===== src/rtl/spi_cfg_master.sv =====
// Two-requester SPI configuration master: round-robin arbitration between ports A and B,
// each granted write sent as one 16-bit mode-0 frame {1'b1, addr[6:0], data[7:0]}, MSB first.
module spi_cfg_master #(
    parameter int unsigned CLK_DIV  = 5,
    parameter int unsigned IDLE_GAP = 4,
    parameter int unsigned MAX_ADDR = 4
) (
    input  logic       clk,
    input  logic       rst_n,
    input  logic       a_valid,
    output logic       a_ready,
    input  logic [6:0] a_addr,
    input  logic [7:0] a_data,
    input  logic       b_valid,
    output logic       b_ready,
    input  logic [6:0] b_addr,
    input  logic [7:0] b_data,
    output logic       nCS,
    output logic       SCLK,
    output logic       COPI,
    output logic       busy,
    output logic       done,
    output logic       err
);

    localparam int unsigned DivW = (CLK_DIV > 1) ? $clog2(CLK_DIV) : 1;
    localparam int unsigned GapW = $clog2(IDLE_GAP + 1);
    localparam logic [DivW-1:0] DivLast = DivW'(CLK_DIV - 1);
    localparam logic [GapW-1:0] GapLast = GapW'(IDLE_GAP - 1);
    localparam logic [6:0]      MaxAddr = 7'(MAX_ADDR);

    typedef enum logic [2:0] {
        StIdle,
        StSetup,
        StShift,
        StHold,
        StGap
    } state_t;

    state_t          state;
    logic            last_b;
    logic [14:0]     shreg;
    logic [DivW-1:0] div_cnt;
    logic [3:0]      bit_cnt;
    logic [GapW-1:0] gap_cnt;

    logic       grant_a;
    logic       grant_b;
    logic       handshake;
    logic [6:0] sel_addr;
    logic [7:0] sel_data;
    logic       addr_ok;
    logic       div_last;

    // Ties go to whichever requester was not served last.
    always_comb begin
        grant_a   = a_valid && (!b_valid || last_b);
        grant_b   = b_valid && !grant_a;
        a_ready   = (state == StIdle) && grant_a;
        b_ready   = (state == StIdle) && grant_b;
        handshake = a_ready || b_ready;
        sel_addr  = grant_a ? a_addr : b_addr;
        sel_data  = grant_a ? a_data : b_data;
        addr_ok   = (sel_addr <= MaxAddr);
        div_last  = (div_cnt == DivLast);
    end

    assign busy = (state != StIdle);

    always_ff @(posedge clk or negedge rst_n) begin
        if (!rst_n) begin
            state   <= StIdle;
            last_b  <= 1'b1;
            shreg   <= '0;
            div_cnt <= '0;
            bit_cnt <= '0;
            gap_cnt <= '0;
            nCS     <= 1'b1;
            SCLK    <= 1'b0;
            COPI    <= 1'b0;
            done    <= 1'b0;
            err     <= 1'b0;
        end else begin
            done <= 1'b0;
            err  <= 1'b0;
            case (state)
                StIdle: begin
                    if (handshake) begin
                        last_b <= grant_b;
                        if (addr_ok) begin
                            // Bit 15 (write flag) goes straight to COPI; shreg holds bits 14:0.
                            shreg   <= {sel_addr, sel_data};
                            COPI    <= 1'b1;
                            nCS     <= 1'b0;
                            SCLK    <= 1'b0;
                            div_cnt <= '0;
                            bit_cnt <= '0;
                            state   <= StSetup;
                        end else begin
                            err <= 1'b1;
                        end
                    end
                end
                StSetup: begin
                    if (div_last) begin
                        div_cnt <= '0;
                        SCLK    <= 1'b1;
                        state   <= StShift;
                    end else begin
                        div_cnt <= div_cnt + DivW'(1);
                    end
                end
                StShift: begin
                    if (div_last) begin
                        div_cnt <= '0;
                        if (SCLK) begin
                            // Falling edge: present the next bit; zeros follow the last bit.
                            SCLK  <= 1'b0;
                            COPI  <= shreg[14];
                            shreg <= {shreg[13:0], 1'b0};
                        end else if (bit_cnt == 4'd15) begin
                            state <= StHold;
                        end else begin
                            SCLK    <= 1'b1;
                            bit_cnt <= bit_cnt + 4'd1;
                        end
                    end else begin
                        div_cnt <= div_cnt + DivW'(1);
                    end
                end
                StHold: begin
                    if (div_last) begin
                        div_cnt <= '0;
                        gap_cnt <= '0;
                        nCS     <= 1'b1;
                        done    <= 1'b1;
                        state   <= StGap;
                    end else begin
                        div_cnt <= div_cnt + DivW'(1);
                    end
                end
                StGap: begin
                    if (gap_cnt == GapLast) begin
                        state <= StIdle;
                    end else begin
                        gap_cnt <= gap_cnt + GapW'(1);
                    end
                end
                default: state <= StIdle;
            endcase
        end
    end

endmodule


===== config.mk =====
export PLATFORM = ihp-sg13g2
export DESIGN_NAME = spi_cfg_master
export DESIGN_NICKNAME = d
export VERILOG_FILES = /design/src/rtl/spi_cfg_master.sv
export SDC_FILE = /design/constraint.sdc
export NUM_CORES = 1
export LEC_CHECK = 0
export BUFFER_PORTS_ARGS = -buffer_cell sg13g2_buf_4
export CORE_AREA = 17 17 102 105
export CTS_BUF_LIST = sg13g2_buf_4 sg13g2_buf_8
export DETAILED_ROUTE_END_ITERATION = 12
export DIE_AREA = 0 0 119 122
export PLACE_DENSITY = 0.78
export SLEW_MARGIN = 40
export SYNTH_ARGS = -nofsm -noshare
export SYNTH_HDL_FRONTEND = slang
export SYNTH_SLANG_ARGS = --single-unit

===== constraint.sdc =====
create_clock -name clk -period 1.05 [get_ports clk]
set_input_delay 0 -clock clk [delete_from_list [all_inputs] [get_ports clk]]
set_output_delay 0 -clock clk [all_outputs]
set_load 0.01 [all_outputs]

==> metrics.txt, run 1 <==
outcome=finished, violations left; failing checks=setup timing; most common cell after layout, fill and taps aside=buf_4; hold_ws=0.03583 ns; CTS max path bufs=2; max-cap violations=0; fill cell count=325; cells after synthesis=201; CP max-delay cell=dfrbpq_2; drt via density=5.707; Setup-failing EPs final=14; minimum clock period=1.135 ns; Cell Rows=22; Ports=42; RSZ-0062 raised after global routing=true; CP Max Fanout=5; PD cells=1092 mW/mm^2; Setup Skew=0.004527 ns; share of cells above drive strength 1=0.3061; diode count=0; dpl cells=278; worst r2r dst=shreg[13]; number of routed nets with antenna violations=0; Seq/Total Area, Yosys=0.4588; DRC Markers=0; max-fanout violation count=0; Netlist cell types=31; grt ovf=0; Clock Latency Late Sink=0.22 ns; number of CTS-inserted buffers=9; Syn Std Cell Area=0.003631 sq mm; initial antenna violation count=0; Die Area=0.01452 sq mm; chip width=119 um; post-synthesis register bit count=34; routed len/inst=22.96 um; vias=1678; DP HPWL=5384 um; CORE AREA=0.007025 sq mm; Hold Path Sink=last_b; Critical Path Max Stage Delay=0.19 ns; Worst Hold Depth=4; synth warn=1; Worst setup SP type=flop; Clock transition at path regs=0.04 ns; Reg area=0.001671 sq mm; Slew HR=0.9124; critical path type=reg2reg; # clock sinks=34; CTS tree=built; most frequent cells in the layout=buf_4 (53), mux2_1 (39), dfrbpq_1 (31); Die Span Y=122 um; final hold violations=0; non-filler instance count after layout=294; synthesis-to-finish area growth=32.88%; worst hold-check path type=in2reg; Syn Area/Cell=18.06 sq um; CTS H-tree depth=3; WP data required=1.15 ns; Multi-input gate area=0.001822 sq mm; LEAKAGE=176.6 nW; R2R setup slack=-0.09 ns; Tap Cells=0; Max Fclk=0.8808 GHz; Data arrival, critical path=1.24 ns; WP buf/inv=1; initial core utilization=0.5168; placed cell area=0.004543 sq mm; fin crit share=1.081; post-layout instance area=0.004824 sq mm; vias in the first global route=1865; drt first pass iters=4; RR Startpoint=last_b; Root Driver=buf_4; Max rail drop VDD=10.08 mV; Buffers on Ports=41; Final nets=324; R2R cell count=6; first-pass GRT wire length=10740 um; GPL Wtd Cong=0.5228; WL final=6749 um; CP Capture Type=flop; Hold Path Origin=b_valid; initial DRC count=68; cell class contributing the biggest share of worst-path delay=compound AO/OA/AOI/OAI gates; pre-CTS setup slack=-0.08307 ns; Total GRT Usage=0.06770; max-slew violations=0; syn nets=235; worst-path cell chain=nand2_2 > a221oi_1 > o21ai_1 > a21oi_2 > buf_8 > mux2_2; Slew @ Worst Pin=0.2197 ns; Final Worst Setup Slack=-0.08539 ns; largest net degree at the start of global routing=9
==> what timing repair did <==
action | in CTS | in global routing
gates resized for setup | 2 | 16
endpoints found under the setup margin | 15 | 30
pin swaps | 3 | 9
setup buffers | 2 | 1
hold buffers | 1 | 0
endpoints found under the hold margin | 3 | 0
==> metal layers <==
metal / routed length (um) / vias up / track usage
Metal4: 78 / 0 / 0
Metal2: 3753 / 735 / 0.1774
Metal5: 0 / - / 0
Metal3: 2918 / 23 / 0.1035
Metal1: - / 920 / -
==> power by group <==
part | internal [W] | total, W | switching, W
Combinational | 0.00111 | 0.00192 | 0.000808
Sequential | 0.00251 | 0.00271 | 0.000202
Clock | 0.000330 | 0.000634 | 0.000303
Total | 0.00395 | 0.00527 | 0.00131
==> cells by family after synthesis <==
logic type             count (synthesis)  synth area share
multiplexers                          44            0.2224
XOR/XNOR                               1          0.003998
AO/OA/AOI/OAI                         34           0.09893
flip-flops                            34            0.4588
AND/OR/NAND/NOR                       64            0.1639
buffers and inverters                 24           0.05198
==> synthesized netlist by cell type, drive strengths merged <==
| master | instances | area [sq um] |
|---|---|---|
| a22oi | 2 | 21.70 |
| or4 | 1 | 14.52 |
| nand2b | 5 | 50.80 |
| a221oi | 1 | 14.52 |
| nor4 | 4 | 54.43 |
| mux2 | 44 | 807.4 |
| or2 | 3 | 27.22 |
| and3 | 1 | 12.70 |
| a21o | 10 | 127.0 |
| nand2 | 11 | 79.83 |
| dfrbpq | 34 | 1666 |
| inv | 15 | 81.65 |
| nor2b | 3 | 27.22 |
| nand4 | 6 | 65.32 |
| buf | 9 | 107.0 |
| nand3 | 5 | 45.36 |
| nor2 | 14 | 105.2 |
| and2 | 5 | 45.36 |
| o21ai | 9 | 81.65 |
| nand3b | 2 | 25.40 |
| a21oi | 12 | 114.3 |
| and4 | 1 | 14.52 |
| nor3 | 3 | 27.22 |
| xor2 | 1 | 14.52 |
==> registers in the layout, indices dropped and copies added, names as in the netlist <==
| register | count |
|---|---|
| bit_cnt | 4 |
| nCS | 1 |
| shreg | 15 |
| err | 1 |
| gap_cnt | 3 |
| div_cnt | 3 |
| SCLK | 1 |
| COPI | 1 |
| done | 1 |
| last_b | 1 |
| state | 3 |
==> worst min-delay path: cells and delay by family <==
kind,cells,cell delay [ns]
AOI/OAI and AO/OA,1,0.06
buffers and inverters,2,0.10
and+or+nand+nor,1,0.04
==> worst max-delay path by stage <==
stage | start | end | cells past startpoint
after floorplan | div_cnt[1] | shreg[10] | 6
after global placement | last_b | shreg[9] | 6
after detailed placement | last_b | shreg[9] | 6
after CTS | last_b | shreg[5] | 6
after global routing | last_b | shreg[13] | 6
final | last_b | shreg[13] | 6
==> stage by stage <==
step                TNS (ns)    util  power (W)
floorplan             -1.098       -   0.003873
global placement     -0.4294  0.6467   0.004468
detailed placement   -0.9008  0.6467   0.004517
CTS                  -0.5580  0.6761   0.005160
global route          -1.727  0.6867   0.005552
finish               -0.9492  0.6867   0.005267
==> area by class of cell <==
type,instances,share of cell area
clock buffers,9,0.02708
clock inverters,6,0.006769
inverters,15,0.01692
multi-input cells,143,0.3776
flip-flops and latches,34,0.3464
repair buffers,87,0.2253
No activity file was read; power rests on OpenSTA's default activity.
==> run 2: changes to the inputs <==
Settings changed: SETUP_SLACK_MARGIN from default to 0.02.
==> run 2 against run 1 <==
  * The run still ends with setup timing unresolved
  * Largest cell class unchanged
  * Power decreased by 1.1%
  * Die area did not move
  * Setup slack improved by 0.015 ns
  * Worst hold slack better by 0.014 ns
  * Clock skew grew 0.00099 ns
  * Sequential share of layout area decreased by 0.12 points
  * Maximum frequency is 1.3% higher
  * Sequential cell count did not move
  * Via count decreased by 1.7%
==> metrics.txt, run 2 (synthesized netlist as in run 1, its figures left out) <==
pre-CTS setup slack=-0.1001 ns; RSZ-0062 raised after global routing=true; Tap Cells=0; Worst setup endpoint=shreg[3]; non-filler instance count after layout=300; hold_ws=0.04989 ns; RR Startpoint=last_b; Setup Skew=0.005519 ns; Final nets=330; share of cells above drive strength 1=0.2767; CP Capture Type=flop; DP HPWL=5290 um; switch share=0.2458; critical path type=reg2reg; CTS tree=built; worst-path cell chain=nand2_2 > a221oi_1 > o21ai_1 > a21oi_2 > buf_8 > mux2_2; Clk network pwr share=0.122; Root Driver=buf_4; Flop pwr share=0.522; synthesis-to-finish area growth=33.18%; cell class contributing the biggest share of worst-path delay=compound AO/OA/AOI/OAI gates; Die Area=0.01452 sq mm; max-cap violations=0; vias=1650; CTS max path bufs=2; Psw=0.001281 W; Max Fclk=0.8922 GHz; largest registers=shreg: 15 flops, bit_cnt: 4 flops; Max rail drop VDD=7.144 mV; most frequent cells in the layout=buf_4 (54), mux2_1 (39), buf_1 (37); max-slew violations=0; Critical Path Max Stage Delay=0.19 ns; CTS H-tree depth=3; drt first pass iters=4; worst hold-check path type=in2reg; minimum clock period=1.121 ns; R2R setup slack=-0.07 ns; Die Span Y=122 um; Biggest register=shreg; LEAKAGE=168.8 nW; final hold violations=0; Buffers on Ports=41; DRC Markers=0; # clock sinks=34; WL final=6560 um; Total GRT Usage=0.06828; Metal4 wire len=54 um; fill cell count=358; chip width=119 um; WP buf/inv=1; CORE AREA=0.007025 sq mm; R2R cell count=6; first-pass GRT wire length=10980 um; Setup-failing EPs final=14; number of routed nets with antenna violations=0; initial antenna violation count=0; instance count on the critical path=6; GPL Wtd Cong=0.5268; Ports=42; Metal3 WL post-DR=2658 um; Critical Path Start=last_b; dpl cells=279; largest net degree at the start of global routing=9; Clock Latency Late Sink=0.22 ns; CP Max Fanout=8; routed len/inst=21.87 um; most common cell after layout, fill and taps aside=buf_4; Metal2 Wirelength=3846 um; initial DRC count=49; max-fanout violation count=0; Worst setup SP type=flop; number of CTS-inserted buffers=9; fin crit share=1.067; setup TNS=-0.7122 ns; Clock transition at path regs=0.04 ns; grt ovf=0; Data arrival, critical path=1.22 ns; diode count=0; Cell Rows=22; Slew HR=0.9145; CP max-delay cell=dfrbpq_1; Final Worst Setup Slack=-0.07083 ns; outcome=finished, violations left; vias in the first global route=1780; combinational power share=0.356; worst r2r dst=shreg[3]; PD cells=1078 mW/mm^2; drt via density=5.500; max reg flops=15; failing checks=setup timing; WP data required=1.15 ns; Slew @ Worst Pin=0.2145 ns; initial core utilization=0.5168; Internal Pwr Total=0.003930 W
## run 2: changes by cell type in the layout (fill, tap and decap cells not counted), moves of 2 or more
cell,delta
a21oi_2,-2
buf_2,-3
buf_1,+9
a21oi_1,+2
## run 2: worst min-delay path by stage
stage / startpoint / end / slack (ns) / depth (start not counted)
floorplan: b_valid / b_ready / 0.08 / 2
global placement: rst_n / bit_cnt[1] / 0.21 / 1
detailed placement: rst_n / bit_cnt[1] / 0.21 / 1
CTS: b_valid / last_b / 0.02 / 4
global route: b_valid / last_b / 0.03 / 4
finish: b_valid / last_b / 0.05 / 4
## run 2: layout make-up
| class | count | area (sq um) | area share |
|---|---|---|---|
| Sequential cell | 34 | 1669 | 0.3452 |
| Clock inverter | 6 | 32.66 | 0.006754 |
| Inverter | 15 | 81.65 | 0.01689 |
| Timing Repair Buffer | 93 | 1116 | 0.2308 |
| Clock buffer | 9 | 130.6 | 0.02702 |
| Multi-Input combinational cell | 143 | 1805 | 0.3734 |
## run 2: power by group through the flow
stage                     Combinational, W  Sequential (W)  Clock, W
final                              0.00185         0.00272  0.000636
after global routing               0.00205         0.00277  0.000713
after CTS                          0.00179         0.00272  0.000653
after detailed placement           0.00174         0.00274         0
after global placement             0.00170         0.00273         0
after floorplan                    0.00116         0.00271         0
## run 2: through the flow
| step | cell area, sq um | total power [W] | utilization |
|---|---|---|---|
| global placement | 4536 | 0.004426 | 0.6457 |
| CTS | 4763 | 0.005164 | 0.6779 |
| global route | 4835 | 0.005530 | 0.6883 |
| floorplan | 3640 | 0.003878 | - |
| finish | 4835 | 0.005211 | 0.6883 |
| detailed placement | 4536 | 0.004474 | 0.6457 |
## run 2: what timing repair did
action,CTS,global route
resized for setup,5,11
hold endpoints to repair,1,0
pin swaps,7,7
setup buffers,2,4
cloned,0,0
hold buffers,1,0
setup endpoints to repair,26,28
## run 2: metal layers
layer,share of wire,GRT usage,vias to the layer above
Metal1,-,-,932
Metal2,0.59,0.1794,701
Metal3,0.41,0.1040,17
Metal4,0.0082,0,0
Metal5,0,0,-
## run 2: tightest hold or removal path, cell delays in order
cell	delay, ns
buf_4	0.07
nand2_1	0.05
a21oi_1	0.07
inv_1	0.02
==> run 3: changes to the inputs <==
Settings changed: CORE_AREA 17 17 102 105 to 25 25 110 113, DIE_AREA 0 0 119 122 to 0 0 135 138, SKIP_CTS_REPAIR_TIMING from default to 1.
==> run 3 against run 2 <==
  * The flow still finishes with violations (setup timing)
  * Largest power group unchanged
  * Sequential cell count stayed put
  * Power grew 1.5%
  * Critical path depth did not move
  * Count of clock-buffer cells in the layout stayed put
  * Global-route usage down 1.4 points
  * Clock power increased by 1%
  * Utilization is 0.10 points higher
==> metrics.txt, run 3 (synthesized netlist as in run 1, its figures left out) <==
outcome=finished, violations left; failing checks=setup timing; routed len/inst=24.25 um; LEAKAGE=171.6 nW; Worst Hold Depth=4; Tap Cells=0; RR Startpoint=last_b; worst r2r dst=shreg[2]; Buffers on Ports=41; Clock transition at path regs=0.04 ns; dpl cells=276; switch share=0.2503; Clock Latency Late Sink=0.22 ns; initial antenna violation count=0; largest net degree at the start of global routing=9; Root Driver=buf_4; GR Util Metal3=0.08198; max-fanout violation count=0; CTS max path bufs=2; max-slew violations=0; Worst setup SP type=flop; Die Area=0.01863 sq mm; Die Span Y=138 um; CORE AREA=0.007025 sq mm; final hold violations=0; initial DRC count=78; Ports=42; Final Worst Setup Slack=-0.06532 ns; number of CTS-inserted buffers=9; DRC Markers=0; drt first pass iters=4; fill cell count=343; Multi-input gate area=0.001805 sq mm; RSZ-0062 raised after global routing=true; vias in the first global route=1742; synthesis-to-finish area growth=33.38%; Tot Pwr=0.005291 W; fin crit share=1.062; most used routing layer=Metal2; diode count=0; minimum clock period=1.115 ns; # clock sinks=34; Final nets=326; Psw=0.001324 W; most common cell after layout, fill and taps aside=buf_4; most frequent cells in the layout=buf_4 (50), mux2_1 (39), buf_1 (34); WL final=7178 um; critical path type=reg2reg; worst-path cell chain=nand2_2 > a221oi_1 > o21ai_1 > a21oi_2 > buf_8 > mux2_2; initial core utilization=0.5168; drt via density=5.709; Setup Skew=0.006257 ns; Hold Path Origin=b_valid; pre-CTS setup slack=-0.05658 ns; Hold Path Sink=last_b; max-cap violations=0; Max Fclk=0.8966 GHz; Slew @ Worst Pin=0.2174 ns; CP Capture Type=flop; GPL Wtd Cong=0.5114; R2R setup slack=-0.07 ns; Total GRT Usage=0.05419; largest registers=shreg: 15 flops, bit_cnt: 4 flops; CTS tree=built; CP max-delay cell=dfrbpq_2; Setup-failing EPs final=14; Reg area=0.001671 sq mm; Cell Rows=22; hold_ws=0.05412 ns; share of cells above drive strength 1=0.2804; grt ovf=0; worst hold-check path type=in2reg; Internal Pwr Total=0.003966 W; max reg flops=15; Critical Path Max Stage Delay=0.19 ns; Data arrival, critical path=1.22 ns; PD cells=1093 mW/mm^2; Slew HR=0.9133; CTS H-tree depth=3; CP Max Fanout=5; R2R cell count=6; Flop pwr share=0.515; WP data required=1.15 ns; first-pass GRT wire length=11180 um; Max rail drop VDD=19.19 mV; GR Util Metal2=0.1404; chip width=135 um; number of routed nets with antenna violations=0; non-filler instance count after layout=296; vias=1690; DP HPWL=5734 um; Metal4 Use GR=0; Clk network pwr share=0.122; combinational power share=0.364; Biggest register=shreg
-- run 3: cell count changes in the layout (fill, tap and decap cells not counted), sizes merged --
cell / before / now
buf: 101 / 97
-- run 3: metal layers --
layer,up-vias,share of wire,wire length [um]
Metal4,0,0.018,131
Metal1,922,-,-
Metal3,24,0.40,2907
Metal5,-,0,0
Metal2,744,0.58,4139
-- run 3: per-stage QoR --
stage	util	TNS, ns	cell area, sq um
after global routing	0.6893	-2.020	4843
final	0.6893	-0.7148	4843
after floorplan	-	-1.098	3640
after CTS	0.6617	-0.9365	4648
after global placement	0.6384	-0.2715	4485
after detailed placement	0.6384	-0.5980	4485
-- run 3: layout make-up --
cell class                 count  area share
clock buffer                   9     0.02698
inverter                      15     0.01686
timing repair buffer          89      0.2315
multi-input combinational    143      0.3728
sequential                    34      0.3451
clock inverter                 6    0.006744
-- run 3: worst max-delay path by stage --
| stage | slack [ns] | end | start |
|---|---|---|---|
| 5_1_grt | -0.14 | shreg[14] | last_b |
| 3_3_place_gp | -0.03 | shreg[1] | last_b |
| 2_1_floorplan | -0.10 | shreg[10] | div_cnt[1] |
| 4_1_cts | -0.07 | shreg[2] | last_b |
| 3_5_place_dp | -0.06 | shreg[1] | last_b |
| 6_report | -0.07 | shreg[2] | last_b |
-- run 3: power groups by stage --
stage,registers (W),logic (W),clock network [W]
3_5_place_dp,0.00274,0.00171,0
2_1_floorplan,0.00271,0.00116,0
6_report,0.00272,0.00192,0.000643
3_3_place_gp,0.00273,0.00168,0
4_1_cts,0.00273,0.00173,0.000658
5_1_grt,0.00277,0.00211,0.000717
-- run 3: worst max-delay path, delay by kind of cell, from the launching register on --
family | cells | cell delay [ns]
AOI/OAI and AO/OA | 3 | 0.46
DFF | 1 | 0.19
muxes | 1 | 0.17
buffers and inverters | 1 | 0.12
and+or+nand+nor | 1 | 0.05
